[src/rtl/zxw_alu_seq_unit.sv]
// Sequential ALU: logic and arithmetic ops finish in one cycle. Shifts move one bit
// per cycle in a working register and are published only when the shift is finished.
module zxw_alu_seq_unit #(
  parameter int WIDTH = 8,
  parameter int SW    = 3
) (
  input  logic             clk,
  input  logic             rst,
  input  logic             start,
  input  logic [2:0]       fs,
  input  logic [WIDTH-1:0] a,
  input  logic [WIDTH-1:0] b,
  output logic             busy,
  output logic             done,
  output logic [WIDTH-1:0] result,
  output logic             cout,
  output logic             zero
);

  // Handshake: start is sampled only while busy=0. done is high for exactly one
  // cycle, and in that cycle result, cout and zero already carry the new value.
  typedef enum logic {ST_IDLE = 1'b0, ST_SHIFT = 1'b1} state_t;

  state_t           r_state;
  logic [WIDTH-1:0] r_work;
  logic [SW-1:0]    r_cnt;
  logic             r_dir;
  logic [WIDTH-1:0] r_result;
  logic             r_cout;
  logic             r_zero;
  logic             r_done;

  logic [SW-1:0]    w_shamt;
  logic             w_is_shift;
  logic [WIDTH:0]   w_sum;
  logic [WIDTH:0]   w_diff;
  logic [WIDTH-1:0] w_alu_res;
  logic             w_alu_cout;
  logic [WIDTH-1:0] w_shift_next;
  logic             w_shift_out;

  assign w_shamt    = b[SW-1:0];
  assign w_is_shift = (fs[2:1] == 2'b11);
  assign w_sum      = {1'b0, a} + {1'b0, b};
  assign w_diff     = {1'b0, a} - {1'b0, b};

  // Single-cycle datapath; a shift by zero simply passes A through.
  always_comb begin
    w_alu_res  = '0;
    w_alu_cout = 1'b0;
    case (fs)
      3'b000: w_alu_res = a & b;
      3'b001: w_alu_res = a | b;
      3'b010: w_alu_res = a ^ b;
      3'b011: w_alu_res = ~a;
      3'b100: begin
        w_alu_res  = w_sum[WIDTH-1:0];
        w_alu_cout = w_sum[WIDTH];
      end
      3'b101: begin
        w_alu_res  = w_diff[WIDTH-1:0];
        w_alu_cout = ~w_diff[WIDTH];
      end
      default: w_alu_res = a;
    endcase
  end

  // r_dir: 1 = shift right, 0 = shift left.
  assign w_shift_next = r_dir ? {1'b0, r_work[WIDTH-1:1]} : {r_work[WIDTH-2:0], 1'b0};
  assign w_shift_out  = r_dir ? r_work[0] : r_work[WIDTH-1];

  always_ff @(posedge clk) begin
    if (rst) begin
      r_state  <= ST_IDLE;
      r_work   <= '0;
      r_cnt    <= '0;
      r_dir    <= 1'b0;
      r_result <= '0;
      r_cout   <= 1'b0;
      r_zero   <= 1'b1;
      r_done   <= 1'b0;
    end else begin
      r_done <= 1'b0;
      case (r_state)
        ST_IDLE: begin
          if (start) begin
            if (w_is_shift && (w_shamt != '0)) begin
              r_work  <= a;
              r_cnt   <= w_shamt;
              r_dir   <= fs[0];
              r_state <= ST_SHIFT;
            end else begin
              r_result <= w_alu_res;
              r_cout   <= w_alu_cout;
              r_zero   <= (w_alu_res == '0);
              r_done   <= 1'b1;
            end
          end
        end
        ST_SHIFT: begin
          // start is ignored here; the last shift commits straight to the outputs.
          r_work <= w_shift_next;
          r_cnt  <= r_cnt - SW'(1);
          if (r_cnt == SW'(1)) begin
            r_state  <= ST_IDLE;
            r_result <= w_shift_next;
            r_cout   <= w_shift_out;
            r_zero   <= (w_shift_next == '0);
            r_done   <= 1'b1;
          end
        end
        default: r_state <= ST_IDLE;
      endcase
    end
  end

  assign busy   = (r_state == ST_SHIFT);
  assign done   = r_done;
  assign result = r_result;
  assign cout   = r_cout;
  assign zero   = r_zero;

endmodule

[config.mk]
export PLATFORM = asap7
export DESIGN_NAME = zxw_alu_seq_unit
export DESIGN_NICKNAME = d
export VERILOG_FILES = /design/src/rtl/zxw_alu_seq_unit.sv
export SDC_FILE = /design/constraint.sdc
export NUM_CORES = 1
export LEC_CHECK = 0
export BUFFER_PORTS_ARGS = -buffer_cell BUFx3_ASAP7_75t_R
export CAP_MARGIN = 20
export CORE_MARGIN = 1.2
export CORE_UTILIZATION = 39
export CORNER = WC
export CTS_CLUSTER_SIZE = 25
export DETAILED_ROUTE_END_ITERATION = 10
export GPL_ROUTABILITY_DRIVEN = 1
export PLACE_DENSITY = 0.66
export SYNTH_ARGS = -nofsm -noshare
export SYNTH_HDL_FRONTEND = slang
export SYNTH_SLANG_ARGS = --single-unit
[constraint.sdc]
# times in ps, capacitances in fF
create_clock -name clk -period 609 [get_ports clk]
set_clock_uncertainty 5 [all_clocks]
set_input_delay 30.45 -clock clk [delete_from_list [all_inputs] [get_ports clk]]
set_output_delay 30.45 -clock clk [all_outputs]
set_load 0.5 [all_outputs]
---- Word-level counts from Yosys, hierarchy flattened ----
Cells that the tools add are included.
word-level totals
  register bits ........................... 24
  input port bits ......................... 22
  output and inout bits ................... 12
  word-level logic and storage cells ...... 66
cells by class
  add/sub/neg operators ................... 3
  equal/unequal tests ..................... 11
  multiplexer cells ....................... 30
  bitwise gates (word level) .............. 6
  reduce and logical (&&, ||, !) cells .... 8
operators with widths
  operator                                              number
  two-way mux 8 bit                                     6
  case mux 8 bit (6 select lines)                       1
  case mux 8 bit (2 select lines)                       2
  zero test 8 bit                                       2
  two-way mux 1 bit                                     13
  case mux 1 bit (2 select lines)                       5
  adder 8 x 8 -> 9 bit                                  1
  subtractor 8 x 8 -> 9 bit                             1
  bitwise AND 8 bit                                     1
  NOT 8 bit                                             1
  bitwise OR 8 bit                                      1
  bitwise XOR 8 bit                                     1
  equality test 3 x 1 -> 1 bit (second input constant)  2
  equality test 3 x 2 -> 1 bit (second input constant)  2
  equality test 3 bit (second input constant)           2
  two-way mux 3 bit                                     2
  != test 2 bit (second input constant)                 3
  case mux 3 bit (2 select lines)                       1
  AND reduction 3 bit                                   2
  zero test 3 bit                                       1
  nonzero test 3 bit                                    1
  subtractor 3 x 1 -> 3 bit (second input constant)     1
  equality test 2 bit (second input constant)           1
  != test 2 x 1 -> 1 bit (second input constant)        1
  other kinds (3)                                       4

---- Depth between registers and ports, before layout ----
Gate-level depths: netlist of the first run.
  depth in word-level cells ............... 6
  mapped depth ............................ 12
  mapped depth without buffers ............ 12

---- Worst setup path after synthesis of the first run ----
Ideal clock, no wire load.
  kind .................................... in2reg
  from .................................... input port a[0]
  to ...................................... register r_result[5], in the netlist result[5]
  setup time .............................. 29.9 ps
  arrival time ............................ 484.4 ps
  required time ........................... 574.1 ps
  slack ................................... 89.7 ps
  stages on the path ...................... 12
  buffers on the path ..................... 0
  cells stage by stage .................... AND2x2 -> FAx1 -> INVx1 -> FAx1 -> INVx1 -> AO21x1 -> AO22x1 -> OR3x1 -> AND5x1 -> OA211x2 -> OR3x1 -> AOI21x1
between the ends
  word-level cells in the longest chain between the ends .. 5
  elaborated cells between the ends (all ways) .. 6
  classes of those cells .................. add/sub (2); mux (4)
ends and longest elaborated chain
  element                                                            line    source
  start, declared                                                    11      input logic [WIDTH-1:0] a,
  subtractor 8 x 8 -> 9 bit or adder 8 x 8 -> 9 bit (tied branches)  45, 44
  case mux 8 bit (6 select lines) *                                  51      case (fs)
  two-way mux 8 bit *                                                87      if (w_is_shift && (w_shamt != '0)) begin
  two-way mux 8 bit *                                                86      if (start) begin
  case mux 8 bit (2 select lines) *                                  84      case (r_state)
  end signal, assigned                                               93      r_result <= w_alu_res;
  end signal, assigned                                               106     r_result <= w_shift_next;
  end, declared                                                      28      logic [WIDTH-1:0] r_result;
Mark *: on every way between the ends. The rest lies on a longest branch, timed or not. The select of a mux whose other input is x is not followed.
A chain may end at the register's enable or synchronous reset.

---- Worst setup path after layout of the first run ----
  from .................................... input port b[0]
  to ...................................... register r_result[5], in the netlist result[5]
between the ends
  word-level cells in the longest chain between the ends .. 5
  elaborated cells between the ends (all ways) .. 10
  classes of those cells .................. add/sub (2); eq/ne (1); mux (4); reduce/logical (3)
ends and longest elaborated chain
  element                                                            line    source
  start, declared                                                    12      input logic [WIDTH-1:0] b,
  subtractor 8 x 8 -> 9 bit or adder 8 x 8 -> 9 bit (tied branches)  45, 44
  case mux 8 bit (6 select lines)                                    51
  two-way mux 8 bit                                                  87
  two-way mux 8 bit                                                  86
  case mux 8 bit (2 select lines)                                    84
Parallel ways exist; a longest one is shown, timed or not. The select of a mux whose other input is x is not followed.

==> results of run 1 <==
-- registers in the layout, summed over array words and instances (netlist names) --
| name | flops |
|---|---|
| r_cnt | 3 |
| r_work | 8 |
| r_dir | 1 |
| busy | 1 |
| cout | 1 |
| done | 1 |
| zero | 1 |
| result | 8 |
-- power groups by stage --
stage | registers (mW) | clock network (mW) | logic (mW)
5_1_grt | 0.0435 | 0.0157 | 0.0605
2_1_floorplan | 0.0442 | 0 | 0.0505
6_report | 0.0433 | 0.0147 | 0.0580
4_1_cts | 0.0432 | 0.0147 | 0.0579
3_5_place_dp | 0.0448 | 0 | 0.0575
3_3_place_gp | 0.0448 | 0 | 0.0570
-- final cells by class --
| cell class | count | share of cell area |
|---|---|---|
| Tap cell | 74 | 0.0498 |
| Inverter | 45 | 0.0475 |
| Multi-Input combinational cell | 258 | 0.660 |
| Clock buffer | 3 | 0.00505 |
| Timing Repair Buffer | 38 | 0.0754 |
| Sequential cell | 24 | 0.162 |
-- placed cells by master, fill, tap and decap left out, types with 2 or more instances in the layout --
master and instances:
INVx2 4, AO21x1 32, AO31x2 3, FAx1 3
OA21x2 15, AO22x1 4, AOI221x1 3, OR2x2 10
AO32x1 9, AND5x1 2, XNOR2x1 2, AO221x1 5
AOI21x1 10, OR3x1 24, AND3x1 17, AND2x2 26
XNOR2x2 9, NAND2x1 22, DFFHQNx1 24, INVx1 40
BUFx2 7, BUFx3 34, MAJx2 12, NOR2x1 5
OA211x2 23, XOR2x2 5, AOI211x1 6
-- cell families (layout without fill, tap and decap cells) --
group / count (synthesis) / after routing / share of synthesized area
buf+inv: 75 / 86 / 0.122
simple gates: 112 / 112 / 0.252
xor+xnor: 16 / 16 / 0.0640
compound gates: 115 / 115 / 0.335
flops: 24 / 24 / 0.173
fa+ha+maj: 15 / 15 / 0.0539
-- Yosys cell counts (2+ instances only) --
master / number
AND2x2: 26
AND3x1: 17
AND5x1: 2
AO21x1: 32
AO221x1: 5
AO22x1: 4
AO31x2: 3
AO32x1: 9
AOI211x1: 6
AOI21x1: 10
AOI221x1: 3
BUFx2: 13
BUFx3: 7
BUFx4f: 3
BUFx6f: 6
DFFHQNx1: 24
FAx1: 3
INVx1: 40
INVx2: 4
MAJx2: 12
NAND2x1: 22
NOR2x1: 5
OA211x2: 23
OA21x2: 15
OR2x2: 10
OR3x1: 24
XNOR2x1: 2
XNOR2x2: 9
XOR2x2: 5
-- timing repair --
| item | in CTS | in global routing |
|---|---|---|
| setup endpoints to repair | 0 | 0 |
| hold buffers | 3 | 0 |
| endpoints found under the hold margin | 10 | 0 |
-- per-stage QoR --
step           hold WS, ps  power (mW)   util  instances
2_1_floorplan         61.7      0.0947      -        357
3_3_place_gp          65.6       0.102  0.423        436
3_5_place_dp          65.2       0.102  0.423        436
4_1_cts               7.94       0.116  0.427        442
5_1_grt               10.1       0.120  0.427        442
6_report              9.25       0.116  0.427        442
-- critical path: cells and delay by family --
family,cells,cell delay (ps)
buffers and inverters,3,107
AND/OR/NAND/NOR,4,171
adder cells (fa/ha/maj),2,78
AO/OA/AOI/OAI,4,163
-- worst min-delay path by stage --
stage | from | to | slack [ps]
floorplan | rst | r_work[0]$_SDFFE_PP0P_ | 62
global placement | rst | result[5]$_SDFFE_PP0P_ | 66
detailed placement | rst | result[5]$_SDFFE_PP0P_ | 65
CTS | a[0] | r_work[0]$_SDFFE_PP0P_ | 8
global route | a[0] | r_work[0]$_SDFFE_PP0P_ | 10
finish | a[0] | r_work[0]$_SDFFE_PP0P_ | 9
-- per-layer routing --
layer / part of all wire / up-vias / wire length (µm) / track usage
M2: 0.41 / 1741 / 360 / 0.159
M5: 0.019 / 0 / 17 / 0.0132
M4: 0.097 / 19 / 85 / 0.0115
M1: - / 1262 / - / -
M7: 0 / - / 0 / 0
M3: 0.47 / 201 / 416 / 0.126
M6: 0 / 0 / 0 / 0
==> results.sh, run 1 <==
export IMPL_min_period_ps=502
export IMPL_max_stage_delay_ps=53
export IMPL_diodes=0
export IMPL_wl_per_cell_um=1.99
export IMPL_nNetsFinal=395
export IMPL_syn_area_per_cell_um2=0.114
export IMPL_switching_share=0.342
export IMPL_p_comb_frac=0.500
export IMPL_io_pins=34
export IMPL_post_cts_resized=0
export IMPL_synth_cell_types=42
export IMPL_synthArstFlopShare=0
export IMPL_die_area_um2=159
export IMPL_final_period_utilization=0.825
export IMPL_hold_viol=0
export IMPL_grt_setup_unrepaired="false"
export IMPL_leakage_nw=482
export IMPL_p_sw_mw=0.0396
export IMPL_r2r_slack_ps=148
export IMPL_worst_slew_pin_slew_ps=179
export IMPL_numClockSinks=24
export IMPL_critical_path_class="in2reg"
export IMPL_powerDensity_nw_per_um2=2680
export IMPL_clockPowerShare=0.127
export IMPL_outcome="completed"
export IMPL_synthesis_nets=382
export IMPL_dieWidth_um=12.6
export IMPL_r2r_end="result[6]$_SDFFE_PP0P_"
export IMPL_worstHoldPathCells=4
export IMPL_final_area_um2=43.3
export IMPL_synth_seq_cells=24
export IMPL_syn_cell_area_um2=40.5
export IMPL_startpoint_type="primary input"
export IMPL_synth_top_area_share=0.173
export IMPL_synth_main_ff_cell="DFFHQNx1"
export IMPL_rows=37
export IMPL_r2r_cells=6
export IMPL_final_fill_count=526
export IMPL_placed_cell_area_um2=42.9
export IMPL_yosys_area_top_type="DFFHQNx1"
export IMPL_route_antenna_remaining_nets=0
export IMPL_hpwl_um=665
export IMPL_ys_seq_area_frac=0.173
export IMPL_setup_violations_final=0
export IMPL_tns_ps=0
export IMPL_vias=3223
export IMPL_firstDrtPassIters=4
export IMPL_synth_area_top_cells="DFFHQNx1, AO21x1, OA211x2"
export IMPL_relSlewSlack=0.440
export IMPL_crit_path_cell_trace="BUFx3, AND2x2, FAx1, INVx1, FAx1, INVx1, AO21x1, AO22x1, OR3x1, AND5x1, OA211x2, OR3x1, AOI21x1"
export IMPL_multiInputGateArea_um2=28.6
export IMPL_slowest_stage="OA211x2"
export IMPL_drt_iter0_markers=77
export IMPL_start_util=0.400
export IMPL_die_height_um=12.6
export IMPL_drt_wl_total_um=880
export IMPL_grt_overflow=0
export IMPL_worstPathRequired_ps=657
export IMPL_startpoint="b[0]"
export IMPL_cts_tree="done"
export IMPL_grt_usage=0.0641
export IMPL_drc=0
export IMPL_cp_arrival_ps=551
export IMPL_syn_to_final_growth_pct=6.76
export IMPL_htreeDepth=1
export IMPL_vias_per_cell=7.29
export IMPL_end_kind="flop"
export IMPL_port_buffers=33
export IMPL_numCtsBuffers=3
export IMPL_postSynthCellCount=357
export IMPL_path_clk_slew_ps=58
export IMPL_place_ws_ps=29.3
export IMPL_path_max_fanout=7
export IMPL_hold_class="in2reg"
export IMPL_ir_drop_uv=1210
export IMPL_reg2reg_from="busy$_SDFF_PP0_"
export IMPL_max_cap_violations=0
export IMPL_setup_ws_ps=107
export IMPL_clockBufferDepth=2
export IMPL_sequentialPowerShare=0.373
export IMPL_grt_pass1_vias=2863
export IMPL_routabilityCongestion=0.549
export IMPL_drive_gt1_frac=0.424
export IMPL_intPower_mw=0.0758
export IMPL_seq_area_um2=7.00
export IMPL_drv_slew=0
export IMPL_grt_max_degree=27
export IMPL_max_freq_mhz=1990
export IMPL_cts_setup_buffers=0
export IMPL_ys_warn_count=1
export IMPL_root_buffer="BUFx2"
export IMPL_grt_pass1_wl_mm=1.38
export IMPL_clk_latency_ps=73
export IMPL_cp_endpoint="result[5]$_SDFFE_PP0P_"
export IMPL_core_um2=101
Power figures use the tool's default switching activity.
==> run 2: changes to the inputs <==
Clock period 609 ps to 530 ps, I/O delays scaled along.
==> results.sh, run 2 (synthesis gave the netlist of run 1 again) <==
export IMPL_outcome="completed"
export IMPL_clk_latency_ps=75
export IMPL_routabilityCongestion=0.539
export IMPL_start_util=0.400
export IMPL_leakage_nw=503
export IMPL_worst_slew_pin_slew_ps=140
export IMPL_final_area_um2=44.8
export IMPL_final_cell_mix="INVx1, BUFx3, AO21x1, AND2x2, BUFx2"
export IMPL_hold_class="in2reg"
export IMPL_vias_per_cell=7.12
export IMPL_grt_pass1_wl_mm=1.46
export IMPL_max_cap_violations=0
export IMPL_slowest_stage="OA211x2"
export IMPL_grt_usage=0.0677
export IMPL_worstPathRequired_ps=579
export IMPL_numCtsBuffers=3
export IMPL_final_period_utilization=0.892
export IMPL_hold_viol=0
export IMPL_die_area_um2=159
export IMPL_r2r_end="result[3]$_SDFFE_PP0P_"
export IMPL_io_pins=34
export IMPL_port_buffers=33
export IMPL_route_antenna_remaining_nets=0
export IMPL_cp_arrival_ps=522
export IMPL_firstDrtPassIters=4
export IMPL_p_total_mw=0.137
export IMPL_clockBufferDepth=2
export IMPL_powerDensity_nw_per_um2=3070
export IMPL_dp_cells=455
export IMPL_syn_to_final_growth_pct=10.4
export IMPL_path_clk_slew_ps=68
export IMPL_cts_tree="done"
export IMPL_grt_setup_unrepaired="false"
export IMPL_startpoint="a[0]"
export IMPL_m4_length_um=70
export IMPL_grt_max_degree=27
export IMPL_end_kind="flop"
export IMPL_crit_path_cell_trace="BUFx3, AND2x2, FAx1, INVx1, FAx1, INVx1, AO21x1, AO22x1, OR3x1, AND5x1, OA211x2, OR3x1, AOI21x1"
export IMPL_relSlewSlack=0.563
export IMPL_ir_drop_uv=1780
export IMPL_critical_path_class="in2reg"
export IMPL_cp_endpoint="result[5]$_SDFFE_PP0P_"
export IMPL_wl_per_cell_um=1.96
export IMPL_rows=37
export IMPL_die_height_um=12.6
export IMPL_hpwl_um=712
export IMPL_grt_overflow=0
export IMPL_path_max_fanout=4
export IMPL_drt_m2_wl_um=384
export IMPL_drt_iter0_markers=81
export IMPL_core_um2=101
export IMPL_drt_wl_total_um=904
export IMPL_final_fill_count=567
export IMPL_setup_violations_final=0
export IMPL_drv_slew=0
export IMPL_max_freq_mhz=2110
export IMPL_numClockSinks=24
export IMPL_max_stage_delay_ps=53
export IMPL_vias=3289
export IMPL_reg2reg_from="busy$_SDFF_PP0_"
export IMPL_final_cells=462
export IMPL_r2r_cells=7
export IMPL_root_buffer="BUFx2"
export IMPL_nNetsFinal=414
export IMPL_drc=0
export IMPL_grt_pass1_vias=3012
export IMPL_startpoint_type="primary input"
export IMPL_dr_wl_m3_um=426
export IMPL_drive_gt1_frac=0.454
export IMPL_placed_cell_area_um2=44.3
export IMPL_r2r_slack_ps=89
export IMPL_final_common_cell="INVx1"
export IMPL_dieWidth_um=12.6
export IMPL_fin_util=0.441
export IMPL_min_period_ps=473
export IMPL_diodes=0
export IMPL_htreeDepth=1
run 2: worst max-delay path, delay by kind of cell:
kind,cells,cell delay [ps]
AOI/OAI and AO/OA,4,162
adders and majority gates,2,74
buffers and inverters,3,91
and+or+nand+nor,4,167
run 2: metrics by stage:
step / setup WS (ps) / hold slack (ps) / setup TNS (ps)
finish: 57.0 / 23.4 / 0
global route: 45.5 / 20.4 / 0
CTS: 58.3 / 1.27 / 0
detailed placement: -25.2 / 62.2 / -49.7
global placement: -19.0 / 61.3 / -32.2
floorplan: 14.6 / 57.7 / 0
run 2: routing by layer:
| layer | vias up | track usage | part of all wire |
|---|---|---|---|
| M7 | - | 0 | 0 |
| M6 | 0 | 0 | 0 |
| M5 | 0 | 0.0152 | 0.024 |
| M4 | 19 | 0.0108 | 0.077 |
| M3 | 161 | 0.131 | 0.47 |
| M2 | 1807 | 0.171 | 0.42 |
| M1 | 1302 | - | - |
run 2: where the power goes:
part	internal (mW)	switching [mW]	total [mW]
combinational	0.0374	0.0311	0.0690
sequential	0.0471	0.00262	0.0497
clock	0.00529	0.0133	0.0185
run 2: how the worst min path moves through the flow:
| stage | from | to | slack (ps) | depth (start not counted) |
|---|---|---|---|---|
| after floorplan | rst | r_work[0]$_SDFFE_PP0P_ | 58 | 2 |
| after global placement | rst | r_work[0]$_SDFFE_PP0P_ | 61 | 2 |
| after detailed placement | rst | result[5]$_SDFFE_PP0P_ | 62 | 2 |
| after CTS | rst | r_work[7]$_SDFFE_PP0P_ | 1 | 4 |
| after global routing | rst | r_work[5]$_SDFFE_PP0P_ | 20 | 5 |
| final | a[7] | r_work[7]$_SDFFE_PP0P_ | 23 | 5 |
run 2: what timing repair did:
item,in CTS,in global routing
hold buffers,2,1
setup buffers,0,0
hold endpoints to repair,10,2
resized for setup,0,0
run 2: layout make-up:
type | count | area, µm² | area share
repair buffers | 57 | 4.67 | 0.104
multi-input cells | 258 | 28.6 | 0.639
flip-flops and latches | 24 | 7.00 | 0.156
clock buffers | 3 | 0.219 | 0.00489
inverters | 45 | 2.06 | 0.0459
clock inverters | 1 | 0.0729 | 0.00163
well taps | 74 | 2.16 | 0.0482
==> run 3: changes to the inputs <==
Settings changed: MAX_ROUTING_LAYER from default to M5.
==> results.sh, run 3 (synthesis gave the netlist of run 1 again) <==
export IMPL_startpoint_type="primary input"
export IMPL_syn_to_final_growth_pct=10.4
export IMPL_setup_violations_final=0
export IMPL_final_period_utilization=0.889
export IMPL_vias=3218
export IMPL_drt_iter0_markers=76
export IMPL_dp_cells=455
export IMPL_final_cell_mix="INVx1, BUFx3, AO21x1, AND2x2, BUFx2"
export IMPL_hold_class="in2reg"
export IMPL_dieWidth_um=12.6
export IMPL_slowest_stage="OA211x2"
export IMPL_root_buffer="BUFx2"
export IMPL_port_buffers=33
export IMPL_rows=37
export IMPL_worst_slew_pin_slew_ps=140
export IMPL_core_um2=101
export IMPL_numCtsBuffers=3
export IMPL_critical_path_class="in2reg"
export IMPL_grt_overflow=0
export IMPL_cts_tree="done"
export IMPL_post_cts_resized=0
export IMPL_drt_m2_wl_um=390
export IMPL_grt_max_degree=27
export IMPL_grt_usage=0.0882
export IMPL_grt_setup_unrepaired="false"
export IMPL_firstDrtPassIters=3
export IMPL_wl_per_cell_um=1.92
export IMPL_numClockSinks=24
export IMPL_nNetsFinal=414
export IMPL_cts_setup_buffers=0
export IMPL_final_area_um2=44.8
export IMPL_max_freq_mhz=2120
export IMPL_path_clk_slew_ps=67
export IMPL_dr_wl_m3_um=418
export IMPL_routabilityCongestion=0.603
export IMPL_drc=0
export IMPL_relSlewSlack=0.563
export IMPL_path_max_fanout=4
export IMPL_die_height_um=12.6
export IMPL_ir_drop_uv=1770
export IMPL_holdWs_ps=22.7
export IMPL_hold_viol=0
export IMPL_clockBufferDepth=2
export IMPL_grt_pass1_vias=3010
export IMPL_powerDensity_nw_per_um2=3060
export IMPL_htreeDepth=1
export IMPL_diodes=0
export IMPL_max_stage_delay_ps=53
export IMPL_final_cells=462
export IMPL_end_kind="flop"
export IMPL_max_cap_violations=0
export IMPL_grt_pass1_wl_mm=1.47
export IMPL_start_util=0.400
export IMPL_m4_length_um=63
export IMPL_drv_slew=0
export IMPL_route_antenna_remaining_nets=0
export IMPL_leakage_nw=503
export IMPL_io_pins=34
export IMPL_crit_path_cell_trace="BUFx3, AND2x2, FAx1, INVx1, FAx1, INVx1, AO21x1, AO22x1, OR3x1, AND5x1, OA211x2, OR3x1, AOI21x1"
export IMPL_placed_cell_area_um2=44.3
export IMPL_clk_latency_ps=75
export IMPL_final_common_cell="INVx1"
export IMPL_hpwl_um=708
export IMPL_worstPathRequired_ps=579
export IMPL_outcome="completed"
export IMPL_drt_wl_total_um=888
export IMPL_drive_gt1_frac=0.454
export IMPL_vias_per_cell=6.97
export IMPL_min_period_ps=471
export IMPL_cp_arrival_ps=520
export IMPL_die_area_um2=159
## run 3: cell counts in the layout (fill, tap and decap cells not counted)
Identical to the previous run, type by type.
## run 3: final timing paths
kind / start / end / slack, ps / cells past startpoint
min reg2reg: cout$_SDFFE_PP0P_ / cout$_SDFFE_PP0P_ / 96 / 2
min: rst / r_work[7]$_SDFFE_PP0P_ / 23 / 5
max reg2reg: busy$_SDFF_PP0_ / result[3]$_SDFFE_PP0P_ / 87 / 7
max: a[0] / result[5]$_SDFFE_PP0P_ / 59 / 13
## run 3: power by group
| part | leakage, nW | switching (mW) | total, mW | internal [mW] |
|---|---|---|---|---|
| Combinational | 434 | 0.0310 | 0.0688 | 0.0374 |
| Clock | 3.89 | 0.0131 | 0.0184 | 0.00528 |
| Sequential | 65.3 | 0.00260 | 0.0497 | 0.0471 |
| Total | 503 | 0.0467 | 0.137 | 0.0897 |
## run 3: critical path: cells and delay by family
kind / cells / cell delay, ps
buf+inv: 3 / 90
fa+ha+maj: 2 / 73
compound gates: 4 / 161
simple gates: 4 / 167
## run 3: area by class of cell
cell class              instances  area [µm²]
multi-input cells             258        28.6
clock buffers                   3       0.219
flip-flops and latches         24        7.00
repair buffers                 57        4.67
well taps                      74        2.16
inverters                      45        2.06
clock inverters                 1      0.0729
fillers                       537        56.7
## run 3: through the flow
| step | total power, mW | util | setup WS [ps] | setup TNS [ps] |
|---|---|---|---|---|
| after floorplan | 0.109 | - | 14.6 | 0 |
| after global placement | 0.119 | 0.436 | -19.2 | -32.4 |
| after detailed placement | 0.120 | 0.436 | -25.4 | -48.4 |
| after CTS | 0.137 | 0.441 | 57.6 | 0 |
| after global routing | 0.143 | 0.441 | 44.5 | 0 |
| final | 0.137 | 0.441 | 58.9 | 0 |
## run 3: layer usage
layer	global-route usage	part of all wire
M3	0.131	0.47
M6	-	0
M5	0.0119	0.017
M7	-	0
M4	0.0106	0.071
M2	0.174	0.44
## run 3: timing repair
action | in CTS | in global routing
setup endpoints to repair | 0 | 0
endpoints found under the hold margin | 10 | 2
hold buffers | 2 | 1
